--- config.mk ---
export PLATFORM = ihp-sg13g2
export DESIGN_NAME = uart_tx_arbiter
export DESIGN_NICKNAME = d
export VERILOG_FILES = /design/src/rtl/uart_pkg.sv /design/src/rtl/uart_rr_pick.sv /design/src/rtl/uart_tx_arbiter.sv
export SDC_FILE = /design/constraint.sdc
export NUM_CORES = 1
export LEC_CHECK = 0
export BUFFER_PORTS_ARGS = -buffer_cell sg13g2_buf_1
export CAP_MARGIN = 0
export CORE_MARGIN = 20
export CORE_UTILIZATION = 30
export CTS_BUF_LIST = sg13g2_buf_4 sg13g2_buf_8 sg13g2_buf_16
export CTS_CLUSTER_DIAMETER = 40
export DETAILED_ROUTE_END_ITERATION = 8
export MAX_ROUTING_LAYER = Metal4
export PLACE_DENSITY = 0.5
export RECOVER_POWER = 100
export SKIP_CTS_REPAIR_TIMING = 1
export SYNTH_ARGS = -nofsm -noshare
export SYNTH_HDL_FRONTEND = slang
export SYNTH_SLANG_ARGS = --single-unit
--- constraint.sdc ---
create_clock -name clk -period 1.3 [get_ports clk]
set_input_delay 0.13 -clock clk [delete_from_list [all_inputs] [get_ports clk]]
set_output_delay 0.13 -clock clk [all_outputs]
set_load 0.01 [all_outputs]
--- src/rtl/uart_pkg.sv ---
// Shared definitions for the UART transmit arbiter: state encoding and frame constants.
package uart_pkg;

    typedef enum logic [1:0] {
        IDLE = 2'b00,
        BUSY = 2'b01,
        GAP  = 2'b10
    } arb_state_t;

    // Oversample ticks per bit and bits per frame (start + 8 data + stop).
    localparam int TICKS_PER_BIT = 16;
    localparam int FRAME_BITS    = 10;

endpackage

--- src/rtl/uart_rr_pick.sv ---
// Rotate-priority picker: first set request bit searching from ptr upward with wrap.
module uart_rr_pick #(
    parameter int N  = 4,
    parameter int IW = $clog2(N)
) (
    input  logic [N-1:0]  valid,
    input  logic [IW-1:0] ptr,
    output logic [IW-1:0] winner,
    output logic          any_valid
);

    function automatic logic [IW-1:0] wrap_add(input logic [IW-1:0] base, input int off);
        int sum;
        sum = int'(base) + off;
        if (sum >= N) sum = sum - N;
        return IW'(sum);
    endfunction

    // Walk offsets from farthest to nearest so the nearest set bit to ptr wins.
    always_comb begin
        winner = ptr;
        for (int off = N - 1; off >= 0; off--) begin
            if (valid[wrap_add(ptr, off)]) winner = wrap_add(ptr, off);
        end
    end

    assign any_valid = |valid;

endmodule

--- src/rtl/uart_tx_arbiter.sv ---
// Round-robin arbiter sharing one UART transmitter between N byte producers,
// with burst lock, optional inter-frame gap in baud ticks and a frame watchdog.
module uart_tx_arbiter
    import uart_pkg::*;
#(
    parameter int N         = 4,
    parameter int GAP_TICKS = 0,
    parameter int TIMEOUT   = 200000
) (
    input  logic           clk,
    input  logic           reset,
    input  logic           tick,
    input  logic [N-1:0]   req_valid,
    input  logic [8*N-1:0] req_data,
    input  logic [N-1:0]   req_lock,
    output logic [N-1:0]   req_ack,
    output logic [N-1:0]   req_done,
    output logic [7:0]     tx_data,
    output logic           tx_start,
    input  logic           tx_done_tick,
    output logic           busy,
    output logic           err_timeout,
    input  logic           err_clr
);

    localparam int IW  = $clog2(N);
    localparam int WDW = $clog2(TIMEOUT + 1);
    localparam logic [N-1:0] ONE = 1;

    arb_state_t      state, state_nxt;
    logic [IW-1:0]   ptr, ptr_nxt;
    logic [IW-1:0]   owner, owner_nxt;
    logic            lock_pend, lock_nxt;
    logic [7:0]      gap_cnt, gap_nxt;
    logic [WDW-1:0]  wd, wd_nxt;
    logic [7:0]      data_nxt;
    logic            start_nxt;
    logic [N-1:0]    ack_nxt, done_nxt;
    logic            err_nxt;

    logic [IW-1:0]   pick_w, grant_w;
    logic            any_valid, lock_hit;

    uart_rr_pick #(.N(N), .IW(IW)) u_pick (
        .valid     (req_valid),
        .ptr       (ptr),
        .winner    (pick_w),
        .any_valid (any_valid)
    );

    // A burst owner that is still requesting keeps the transmitter ahead of the rotation.
    assign lock_hit = lock_pend && req_valid[owner];
    assign grant_w  = lock_hit ? owner : pick_w;

    // Next-state and registered-output values for every state.
    always_comb begin
        state_nxt = state;
        ptr_nxt   = ptr;
        owner_nxt = owner;
        lock_nxt  = lock_pend;
        gap_nxt   = gap_cnt;
        wd_nxt    = wd;
        data_nxt  = tx_data;
        start_nxt = 1'b0;
        ack_nxt   = '0;
        done_nxt  = '0;
        err_nxt   = err_timeout & ~err_clr;

        case (state)
            IDLE: begin
                if (any_valid) begin
                    data_nxt  = req_data[{grant_w, 3'b000} +: 8];
                    start_nxt = 1'b1;
                    ack_nxt   = ONE << grant_w;
                    owner_nxt = grant_w;
                    wd_nxt    = '0;
                    lock_nxt  = 1'b0;
                    if (!lock_hit)
                        ptr_nxt = (pick_w == IW'(N - 1)) ? '0 : pick_w + IW'(1);
                    state_nxt = BUSY;
                end
            end
            BUSY: begin
                if (tx_done_tick) begin
                    done_nxt  = ONE << owner;
                    lock_nxt  = req_lock[owner] & req_valid[owner];
                    wd_nxt    = '0;
                    state_nxt = (GAP_TICKS > 0) ? GAP : IDLE;
                end else if (wd == WDW'(TIMEOUT - 1)) begin
                    err_nxt   = 1'b1;
                    lock_nxt  = 1'b0;
                    wd_nxt    = '0;
                    state_nxt = IDLE;
                end else begin
                    wd_nxt = wd + WDW'(1);
                end
            end
            GAP: begin
                if (tick) begin
                    if (gap_cnt == 8'(GAP_TICKS - 1)) begin
                        gap_nxt   = '0;
                        state_nxt = IDLE;
                    end else begin
                        gap_nxt = gap_cnt + 8'd1;
                    end
                end
            end
            default: state_nxt = IDLE;
        endcase
    end

    // State, counters and all outputs registered; reset clears everything at once.
    always_ff @(posedge clk or negedge reset) begin
        if (!reset) begin
            state       <= IDLE;
            ptr         <= '0;
            owner       <= '0;
            lock_pend   <= 1'b0;
            gap_cnt     <= '0;
            wd          <= '0;
            tx_data     <= 8'h00;
            tx_start    <= 1'b0;
            req_ack     <= '0;
            req_done    <= '0;
            err_timeout <= 1'b0;
            busy        <= 1'b0;
        end else begin
            state       <= state_nxt;
            ptr         <= ptr_nxt;
            owner       <= owner_nxt;
            lock_pend   <= lock_nxt;
            gap_cnt     <= gap_nxt;
            wd          <= wd_nxt;
            tx_data     <= data_nxt;
            tx_start    <= start_nxt;
            req_ack     <= ack_nxt;
            req_done    <= done_nxt;
            err_timeout <= err_nxt;
            busy        <= (state_nxt != IDLE);
        end
    end

endmodule

Yosys cells after proc, flatten, opt, wreduce, memory -nomap -nowiden
Index checks and enable logic that the tools add are counted.
- add/subtract/negate cells: 10
- order comparisons: 9
- equal/unequal tests: 7
- shifts and indexed selects: 3
- multiplexer cells: 46
- bitwise operators: 4
- reduce and logical (&&, ||, !) cells: 10
- operators by type and width (kind ; count):
    18-bit two-way mux ; 3
    18-bit case mux with 2 select lines ; 1
    32-bit by 6-bit variable part select with 8-bit output ; 1
    2-bit two-way mux ; 15
    18-bit by 1-bit adder with 18-bit output (second input constant) ; 1
    18-bit == test (second input constant) ; 1
    4-bit two-way mux ; 4
    2-bit by 3-bit < comparator with 1-bit output (second input constant) ; 5
    1-bit two-way mux ; 14
    1-bit binary-select mux with 2-bit select ; 6
    3-bit >= comparator (second input constant) ; 3
    8-bit by 1-bit adder with 8-bit output (second input constant) ; 1
    8-bit == test (second input constant) ; 1
    8-bit two-way mux ; 1
    1-bit by 2-bit left shift with 4-bit output (first input constant) ; 2
    2-bit by 1-bit subtractor with 2-bit output (second input constant) ; 4
    2-bit by 2-bit adder with 3-bit output (second input constant) ; 2
    2-bit case mux with 3 select lines ; 1
    2-bit AND reduction ; 3
    3-bit AND reduction ; 2
    2-bit == test (second input constant) ; 2
    2-bit nonzero test ; 2
    4-bit OR reduction ; 1
    2-bit by 1-bit adder with 3-bit output (second input constant) ; 1
    10 further kinds ; 12
- bits in registers: 52
- input bits: 45
- output and inout port bits: 19
- logic and storage cells: 101

Longest topological paths before layout
Gate-level depths: netlist of run 1.
- depth after elaboration: 13
- depth in mapped cells: 9
- depth with buffers taken out: 6

Cells and area by module
Synthesis of run 1 repeated with hierarchy kept, for this count alone.
- cells, all modules: 308
- area, all modules: 5134.2 um2
- by module, submodules not included (module ; instances ; cells each ; area an instance (um2) ; seq. area each (um2)):
    uart_tx_arbiter ; 1 ; 290 ; 4961.8 ; 2547.4
    uart_rr_pick ; 1 ; 18 ; 172.4 ; 0.0

Worst setup path after synthesis of run 1
Ideal clock, no wire load.
- path kind: register to register
- start point: reg owner[1]
- end point: reg tx_data[1]
- setup time: 0.123 ns
- arrival: 1.131 ns
- data required time: 1.177 ns
- slack: 0.046 ns
- cell stages (with the launch flop): 10
- path buffers: 3
- period minus slack after synthesis: 1.254 ns
- path through: dfrbpq_1 -> buf_8 -> mux2_2 -> and2_1 -> buf_4 -> nor2_1 -> mux2_2 -> buf_8 -> a221oi_1 -> nor3_1
- word-level cells in the longest chain between the ends: 5
- RTL lines (item ; line ; RTL):
    start, declared ; uart_tx_arbiter.sv:32 ; logic [IW-1:0] owner, owner_nxt;
    start signal, assigned ; uart_tx_arbiter.sv:130 ; owner <= owner_nxt;
    1-bit binary-select mux with 2-bit select ; uart_tx_arbiter.sv:52 ; assign lock_hit = lock_pend && req_valid[owner];
    1-bit two-way mux (implied by the code) ; uart_tx_arbiter.sv:52 ;
    1-bit logical AND ; uart_tx_arbiter.sv:52 ;
    2-bit two-way mux (*) ; uart_tx_arbiter.sv:53 ; assign grant_w = lock_hit ? owner : pick_w;
    32-bit by 6-bit variable part select with 8-bit output (*) ; uart_tx_arbiter.sv:72 ; data_nxt = req_data[{grant_w, 3'b000} +: 8];
    end signal, assigned ; uart_tx_arbiter.sv:134 ; tx_data <= data_nxt;
    end, declared ; uart_tx_arbiter.sv:18 ; output logic [7:0] tx_data,
Every way passes the cells marked *; elsewhere a longest branch is shown, timed or not. The select of a mux whose other input is x is not followed.
A chain may end at the register's enable or synchronous reset.

Final worst setup path of run 1
- start point: reg wd[2]
- end point: reg wd[5]
- word-level cells in the longest chain between the ends: 4
- elaborated cells between the ends (all ways): 5
- classes of those cells: 1 x add/sub; 1 x eq/ne; 3 x mux
- RTL lines (item ; line ; RTL):
    start, declared ; uart_tx_arbiter.sv:35 ; logic [WDW-1:0] wd, wd_nxt;
    start signal, assigned ; uart_tx_arbiter.sv:133 ; wd <= wd_nxt;
    18-bit by 1-bit adder with 18-bit output / 18-bit == test (equally long branches) ; uart_tx_arbiter.sv:95, uart_tx_arbiter.sv:89 ;
    18-bit two-way mux (*) ; uart_tx_arbiter.sv:89 ; end else if (wd == WDW'(TIMEOUT - 1)) begin
    18-bit two-way mux (*) ; uart_tx_arbiter.sv:84 ; if (tx_done_tick) begin
    18-bit case mux with 2 select lines (*) ; uart_tx_arbiter.sv:69 ; case (state)
Every way passes the cells marked *; elsewhere a longest branch is shown, timed or not.

==> metrics, run 1 <==
status finished, final reports clean; syn nets 365; Routed Antenna Nets 0; complex-gate fraction of the synthesized area 0.139; Die Y 172 um; Worst Clk Skew 0.00962 ns; Crit path required time 1.41 ns; main flop type after synthesis dfrbpq_1; largest net degree at the start of global routing 9; simple logic cell fraction of the synthesized area 0.279; H-tree level count 3; Final Setup Violations 0; CTS root buf buf_4; tap cells 0; cell area power density 788 nW/um^2; largest area contributor in the netlist dfrbpq_1; hold crit path type in2reg; post-synthesis xor/xnor area fraction 0.0387; Synth Warn # 1; WL per Instance 26.1 um; Post-Synthesis Cells 320; site row count 34; Most Used Layer, Global Route Metal2; # IOs 64; Metal4 Use GR 0; die area 29,700 um^2; core region area 17,000 um^2; Worst Setup Path Type reg2reg; critical path startpoint category register; GR Overflow Total 0; gpl congestion 0.622; Setup WS pre-CTS -0.0140 ns; via count 2,772; RSZ-0062 raised after global routing yes; worst-path fanout max 6; Metal2 Use GR 0.126; crit path DAT 1.40 ns; library cells used by synthesis 34; global-route wire length before repair 17.9 mm; main combinational cell family by area after synthesis simple AND/OR/NAND/NOR gates; first drt pass iteration count 4; largest cells by area after synthesis dfrbpq_1 49%, o21ai_1 5.0%, a221oi_1 3.9%; flop and latch count out of synthesis 52; Area Overhead vs Synth 20.6%; Post-DP HPWL 9.08 mm; sequential element share of the synthesized area 0.485; Starting Density 0.309; Max Cap Viol 0; # port buffers 63; initial drt markers 145; max_slew headroom 0.895; CTS sink count 52; total wire length 11.8 mm; share of layout cells above drive strength 1 0.0925; vias per std cell 6.11; Worst Reg2Reg Path Length in Cells 11; Clock transition at path regs 0.05 ns; fin crit share 0.988; Final Max Tran Viols 0; CTS tree done; Min Clock Period, post-route 1.28 ns; die span in x 172 um; final hold vios 0; Final nets 497; total track usage 0.0754; clk buf depth 2; Worst-Margin Slew 0.264 ns; vias in the first global route 2,853; Clk Latency, worst-skew pair 0.24 ns; maximum VDD drop 7.85 mV; Setup TNS Final 0 ns; syn_area_per_cell 16.4 um^2; Metal3 usage 0.0943; FMAX 778 MHz; Synth top area share 0.485; initial antenna violation count 0; mux share of post-synthesis cell area 0.0145; Leakage 0.685 uW; Worst setup EP type register; DRC viols 0; hold path depth 3; Synth Cell Area 5250 um^2; CTS Buf Count 9; worst setup margin 0.0154 ns; pins over their fanout limit 0; ANT cells 0
Yosys cell counts (3+ instances only):
| master | count |
|---|---|
| dfrbpq_1 | 52 |
| o21ai_1 | 29 |
| nand2_1 | 26 |
| nor2_1 | 23 |
| nand4_1 | 18 |
| a21oi_1 | 16 |
| and2_1 | 16 |
| nand3_1 | 15 |
| a221oi_1 | 14 |
| nor2b_1 | 13 |
| inv_1 | 10 |
| xnor2_1 | 10 |
| nor3_1 | 9 |
| and3_1 | 8 |
| nand2b_1 | 8 |
| a21o_1 | 5 |
| a22oi_1 | 5 |
| buf_1 | 5 |
| buf_2 | 4 |
| xor2_1 | 4 |
| and4_1 | 3 |
| buf_8 | 3 |
| nand3b_1 | 3 |
| nor4_1 | 3 |
| or2_1 | 3 |
area by class of cell:
type,instances,area (um^2)
repair buffers,135,1060
fillers,1120,10600
clock buffers,9,131
clock inverters,4,21.8
multi-input cells,244,2510
flip-flops and latches,52,2550
inverters,10,54.4
kinds of logic (layout without fill, tap and decap cells):
group / count (synthesis) / in the layout
buffers and inverters: 24 / 158
xor gates and xnor gates: 14 / 14
and+or+nand+nor: 157 / 157
muxes: 4 / 4
DFF: 52 / 52
AOI/OAI and AO/OA: 69 / 69
state kept, by name (all words and copies together) (netlist names):
signal,count
busy,1
err_timeout,1
gap_cnt,8
lock_pend,1
owner,2
ptr,2
req_ack,4
req_done,4
state,2
tx_data,8
tx_start,1
wd,18
stage by stage:
| step | utilization | total power, uW | std cells | hold WS [ns] | instance area (um^2) |
|---|---|---|---|---|---|
| 3_5_place_dp | 0.354 | 4310 | 424 | 0.273 | 6000 |
| 3_3_place_gp | 0.354 | 4310 | 424 | 0.274 | 6000 |
| 5_1_grt | 0.373 | 5290 | 454 | 0.0565 | 6330 |
| 4_1_cts | 0.363 | 4950 | 437 | 0.0678 | 6150 |
| 2_1_floorplan | - | 3730 | 320 | 0.227 | 5250 |
| 6_report | 0.373 | 4990 | 454 | 0.0779 | 6330 |
worst max-delay path: stages, from the launching register on:
cell      delay [ns]
dfrbpq_1        0.19
and4_2          0.23
buf_1           0.09
buf_1           0.07
buf_1           0.07
buf_1           0.06
buf_1           0.07
buf_1           0.06
buf_1           0.06
buf_1           0.06
nand3_1         0.09
o21ai_1         0.10
cell usage in the layout (no fill, tap or decap), types with 3 or more instances in the layout:
cell type  count
a21o_1         5
a21oi_1       14
a221oi_1      14
a22oi_1        5
and2_1        15
and3_1         8
buf_1        122
buf_2          8
buf_4         11
buf_8          3
dfrbpq_1      49
dfrbpq_2       3
inv_1         14
nand2_1       24
nand2_2        4
nand2b_1       8
nand3_1       15
nand3b_1       3
nand4_1       18
nor2_1        23
nor2b_1       13
nor3_1         8
o21ai_1       29
or2_1          3
xnor2_1       10
xor2_1         4
layer usage:
layer	wire, um	vias to the layer above
Metal2	6120	1278
Metal5	0	-
Metal3	5600	30
Metal4	116	0
Metal1	-	1464
report_power, final:
part	internal, uW	switching [uW]	total (uW)
Clock	265	368	634
Sequential	2610	110	2720
Combinational	699	937	1640
Total	3570	1410	4990
path summary, 6_finish.rpt:
kind / slack, ns / to / start
setup / recovery: 0.02 / wd[5]$_DFFE_PN0P_ / wd[2]$_DFFE_PN0P_
hold / removal: 0.08 / err_timeout$_DFF_PN0_ / err_clr
setup reg to reg: 0.02 / wd[5]$_DFFE_PN0P_ / wd[2]$_DFFE_PN0P_
hold reg to reg: 0.28 / gap_cnt[1]$_DFFE_PN0P_ / gap_cnt[1]$_DFFE_PN0P_
max in group asynchronous: 0.58 / tx_data[2]$_DFFE_PN0P_ / reset
min in group asynchronous: 0.19 / err_timeout$_DFF_PN0_ / reset
Power figures use the tool's default switching activity.
==> run 2, diff against run 1 <==
Settings changed: PLACE_DENSITY 0.5 to 0.48.
Clock period 1.3 ns to 1.2 ns, I/O delays scaled along.
==> run 2 against run 1 <==
  * The flow now finishes with violations (setup timing)
  * Combinational power is 16% higher
  * Worst setup slack worse by 0.047 ns
  * Routed wire length is 1.5% higher
  * Core utilization is 1.6 points higher
  * Hold slack worse by 0.012 ns
  * Clock-buffer cell count stayed put
  * Sequential power is 8.1% higher
==> metrics, run 2 (synthesis results as in run 1) <==
status complete, but fails checks; failing checks setup timing; share of layout cells above drive strength 1 0.114; via count 2,876; maximum VDD drop 13.0 mV; pins over their fanout limit 0; total track usage 0.0800; worst setup margin -0.0317 ns; Area Overhead vs Synth 25.7%; total power 5530 uW; WL per Instance 24.5 um; Post-DP HPWL 9.66 mm; vias per std cell 5.86; Setup WS pre-CTS -0.131 ns; cell area power density 837 nW/um^2; Clock transition at path regs 0.05 ns; Crit path required time 1.33 ns; CTS root buf buf_4; Final Setup Violations 7; Worst Clk Skew 0.00796 ns; worst-path fanout max 4; Worst Setup Path Type reg2reg; Metal3 wire length 5.75 mm; CTS tree done; Worst setup EP type register; Worst-Margin Slew 0.231 ns; wl on Metal2 6.19 mm; WL Metal4 84 um; gpl congestion 0.581; clk buf depth 2; ANT cells 0; biggest registers after layout wd: 18 flops, gap_cnt: 8 flops, tx_data: 8 flops; # IOs 64; critical path startpoint category register; GR Overflow Total 0; Final nets 531; vias in the first global route 3,013; initial drt markers 153; hold crit path type in2reg; Routed Antenna Nets 0; die area 29,700 um^2; max reg flops 18; tap cells 0; Max Cap Viol 0; CTS sink count 52; initial antenna violation count 0; commonest non-fill, non-tap cell in the layout buf_1; largest net degree at the start of global routing 9; site row count 34; total wire length 12.0 mm; first drt pass iteration count 4; FMAX 812 MHz; # port buffers 63; Clk Latency, worst-skew pair 0.24 ns; fin crit share 1.03; die span in x 172 um; crit path DAT 1.36 ns; register with the most flip-flops wd; Die Y 172 um; CTS Buf Count 9; DRC viols 0; Min Clock Period, post-route 1.23 ns; most frequent cells in the layout 150 x buf_1, 47 x dfrbpq_1, 29 x o21ai_1; Final Max Tran Viols 0; final hold vios 0; core region area 17,000 um^2; global-route wire length before repair 19.1 mm; H-tree level count 3; Leakage 0.663 uW; max_slew headroom 0.908; RSZ-0062 raised after global routing yes; Starting Density 0.309
run 2: cell count changes in the layout (fill, tap and decap cells not counted), moves of 3 or more:
| cell | before | now |
|---|---|---|
| nor2_2 | 0 | 5 |
| buf_2 | 8 | 16 |
| buf_1 | 122 | 150 |
| inv_1 | 14 | 17 |
| nor2_1 | 23 | 18 |
run 2: final timing paths:
kind | start | endpoint | slack, ns | cells past startpoint
hold reg to reg | gap_cnt[7]$_DFFE_PN0P_ | gap_cnt[7]$_DFFE_PN0P_ | 0.29 | 1
hold / removal | err_clr | err_timeout$_DFF_PN0_ | 0.07 | 3
min in group asynchronous | reset | state[1]$_DFF_PN0_ | 0.23 | 1
max in group asynchronous | reset | req_ack[0]$_DFF_PN0_ | 0.50 | 3
setup reg to reg | owner[1]$_DFFE_PN0P_ | tx_data[1]$_DFFE_PN0P_ | -0.03 | 7
setup / recovery | owner[1]$_DFFE_PN0P_ | tx_data[1]$_DFFE_PN0P_ | -0.03 | 7
run 2: worst max-delay path, stage by stage (launching register included):
cell and delay (ns):
dfrbpq_2 0.21, mux2_1 0.18, and2_2 0.12, nor2_2 0.06, mux2_2 0.21, buf_2 0.10, a221oi_1 0.16, nor3_1 0.06
run 2: power breakdown:
part	internal, uW	switching (uW)
clock network	294	395
logic	830	1070
registers	2830	109
run 2: through the flow:
stage / utilization / hold slack (ns) / std cells / TNS (ns) / instance area (um^2)
2_1_floorplan: - / 0.217 / 320 / -0.0793 / 5270
3_3_place_gp: 0.370 / 0.271 / 462 / -1.81 / 6280
3_5_place_dp: 0.370 / 0.272 / 462 / -1.63 / 6280
4_1_cts: 0.380 / 0.0525 / 478 / -0.674 / 6450
5_1_grt: 0.389 / 0.0516 / 491 / -1.28 / 6600
6_report: 0.389 / 0.0659 / 491 / -0.0663 / 6600
run 2: per-layer routing:
metal | share of wire | track usage | vias to the layer above
Metal5 | 0 | - | -
Metal4 | 0.0070 | 0 | 0
Metal3 | 0.48 | 0.0966 | 27
Metal2 | 0.51 | 0.138 | 1322
Metal1 | - | - | 1527
run 2: layout make-up:
class                   instances  area [um^2]
clock buffers                   9          131
inverters                      10         54.4
multi-input cells             244         2530
fillers                      1133        10400
clock inverters                 7         38.1
repair buffers                169         1290
flip-flops and latches         52         2560
==> run 3, diff against run 2 <==
Settings changed: CORE_UTILIZATION 30 to 55, PLACE_DENSITY 0.48 to 0.8.
==> run 3 against run 2 <==
  * The run still ends with setup timing unresolved
  * Cell count decreased by 5.7%
  * Critical path depth unchanged
  * Sequential power about the same
  * Fmax decreased by 0.44%
  * Worst setup slack got worse by 0.0054 ns
  * Largest cell class unchanged
  * Critical path type unchanged
==> metrics, run 3 (synthesis results as in run 1) <==
Flop pwr share 0.541; final hold vios 0; first drt pass iteration count 4; Die Y 138 um; H-tree level count 3; DP Area 6160 um^2; Worst Setup Path Type reg2reg; R2R Path Start owner[1]$_DFFE_PN0P_; Min Clock Period, post-route 1.24 ns; Layout fillers 463; Worst setup EP type register; Worst Clk Skew 0.0145 ns; global-route wire length before repair 17.3 mm; reg-to-reg endpoint tx_data[5]$_DFFE_PN0P_; Final Setup Violations 5; maximum VDD drop 10.1 mV; biggest registers after layout wd: 18 flops, gap_cnt: 8 flops, tx_data: 8 flops; worst setup margin -0.0371 ns; total wire length 10.9 mm; RSZ-0062 raised after global routing yes; register with the most flip-flops wd; Clk Latency, worst-skew pair 0.24 ns; gpl congestion 0.702; via count 2,812; share of power burned in the clock network 0.125; Final Max Tran Viols 0; vias in the first global route 2,865; die area 19,000 um^2; design area 6400 um^2; FMAX 808 MHz; worst-path fanout max 8; commonest non-fill, non-tap cell in the layout buf_1; total track usage 0.109; Post-DP HPWL 8.58 mm; clk buf depth 2; r2r setup slk -0.04 ns; DRC viols 0; sw frac 0.279; Area Overhead vs Synth 22.0%; CTS sink count 52; CTS tree done; fin crit share 1.03; Comb pwr share 0.334; core region area 9210 um^2; # port buffers 63; Worst Setup SP owner[1]$_DFFE_PN0P_; pins over their fanout limit 0; CTS root buf buf_4; crit path DAT 1.35 ns; Routed Antenna Nets 0; max_slew headroom 0.890; Leakage 0.205 uW; Clock transition at path regs 0.06 ns; failing checks setup timing; GR Overflow Total 0; post-layout util 0.696; WL per Instance 23.5 um; initial antenna violation count 0; Starting Density 0.570; total power 5440 uW; tap cells 0; CTS Buf Count 9; site row count 25; Crit path required time 1.32 ns; critical path startpoint category register; Int Pwr 3920 uW; max reg flops 18; Worst-Margin Slew 0.277 ns; initial drt markers 206; ANT cells 0; most frequent cells in the layout 125 x buf_1, 46 x dfrbpq_1, 29 x o21ai_1; status complete, but fails checks; cell area power density 850 nW/um^2; die span in x 138 um; largest net degree at the start of global routing 9; share of layout cells above drive strength 1 0.108; hold crit path type in2reg; Max Cap Viol 0; Final nets 503; Setup crit end tx_data[5]$_DFFE_PN0P_; final cell count without fillers 463; Net Switching 1520 uW; # IOs 64; Worst Reg2Reg Path Length in Cells 7; dpl cells 440; vias per std cell 6.07
-- run 3: worst max-delay path, stage by stage, from the launching register on --
cell and delay, ns:
dfrbpq_2 0.22, mux2_2 0.19, and2_2 0.10, nor2_2 0.06, mux2_2 0.20, buf_8 0.09
a221oi_1 0.17, nor3_1 0.07
-- run 3: area by class of cell --
class | instances | area, um^2 | area share
multi-input combinational | 244 | 2530 | 0.394
timing repair buffer | 141 | 1100 | 0.171
clock buffer | 9 | 131 | 0.0204
sequential | 52 | 2560 | 0.399
inverter | 10 | 54.4 | 0.00850
clock inverter | 7 | 38.1 | 0.00595
-- run 3: worst min path at each step --
stage,start,end,depth (start not counted)
after floorplan,reset,busy$_DFF_PN0_,0
after global placement,gap_cnt[7]$_DFFE_PN0P_,gap_cnt[7]$_DFFE_PN0P_,1
after detailed placement,gap_cnt[7]$_DFFE_PN0P_,gap_cnt[7]$_DFFE_PN0P_,1
after CTS,req_data[10],tx_data[2]$_DFFE_PN0P_,3
after global routing,err_clr,err_timeout$_DFF_PN0_,3
final,req_data[10],tx_data[2]$_DFFE_PN0P_,3
-- run 3: through the flow --
step	hold WS [ns]	worst slack, ns	TNS, ns
final	0.0757	-0.0371	-0.0987
after global routing	0.0642	-0.0906	-0.762
after CTS	0.0647	-0.0826	-0.330
after detailed placement	0.277	-0.0945	-0.625
after global placement	0.272	-0.0349	-0.161
after floorplan	0.217	-0.0198	-0.0793
-- run 3: metal layers --
metal / wire, um / share of wire / vias to the layer above / global-route usage
Metal1: - / - / 1473 / -
Metal2: 5960 / 0.55 / 1278 / 0.209
Metal3: 4600 / 0.42 / 61 / 0.116
Metal4: 332 / 0.030 / 0 / 0
Metal5: 0 / 0 / - / -
-- run 3: power by group through the flow --
stage	clock [uW]	sequential (uW)	combinational (uW)
after CTS	702	2930	1780
after global routing	755	2970	2020
after floorplan	0	3010	1040
after detailed placement	0	2970	1760
after global placement	0	2960	1720
final	678	2940	1820
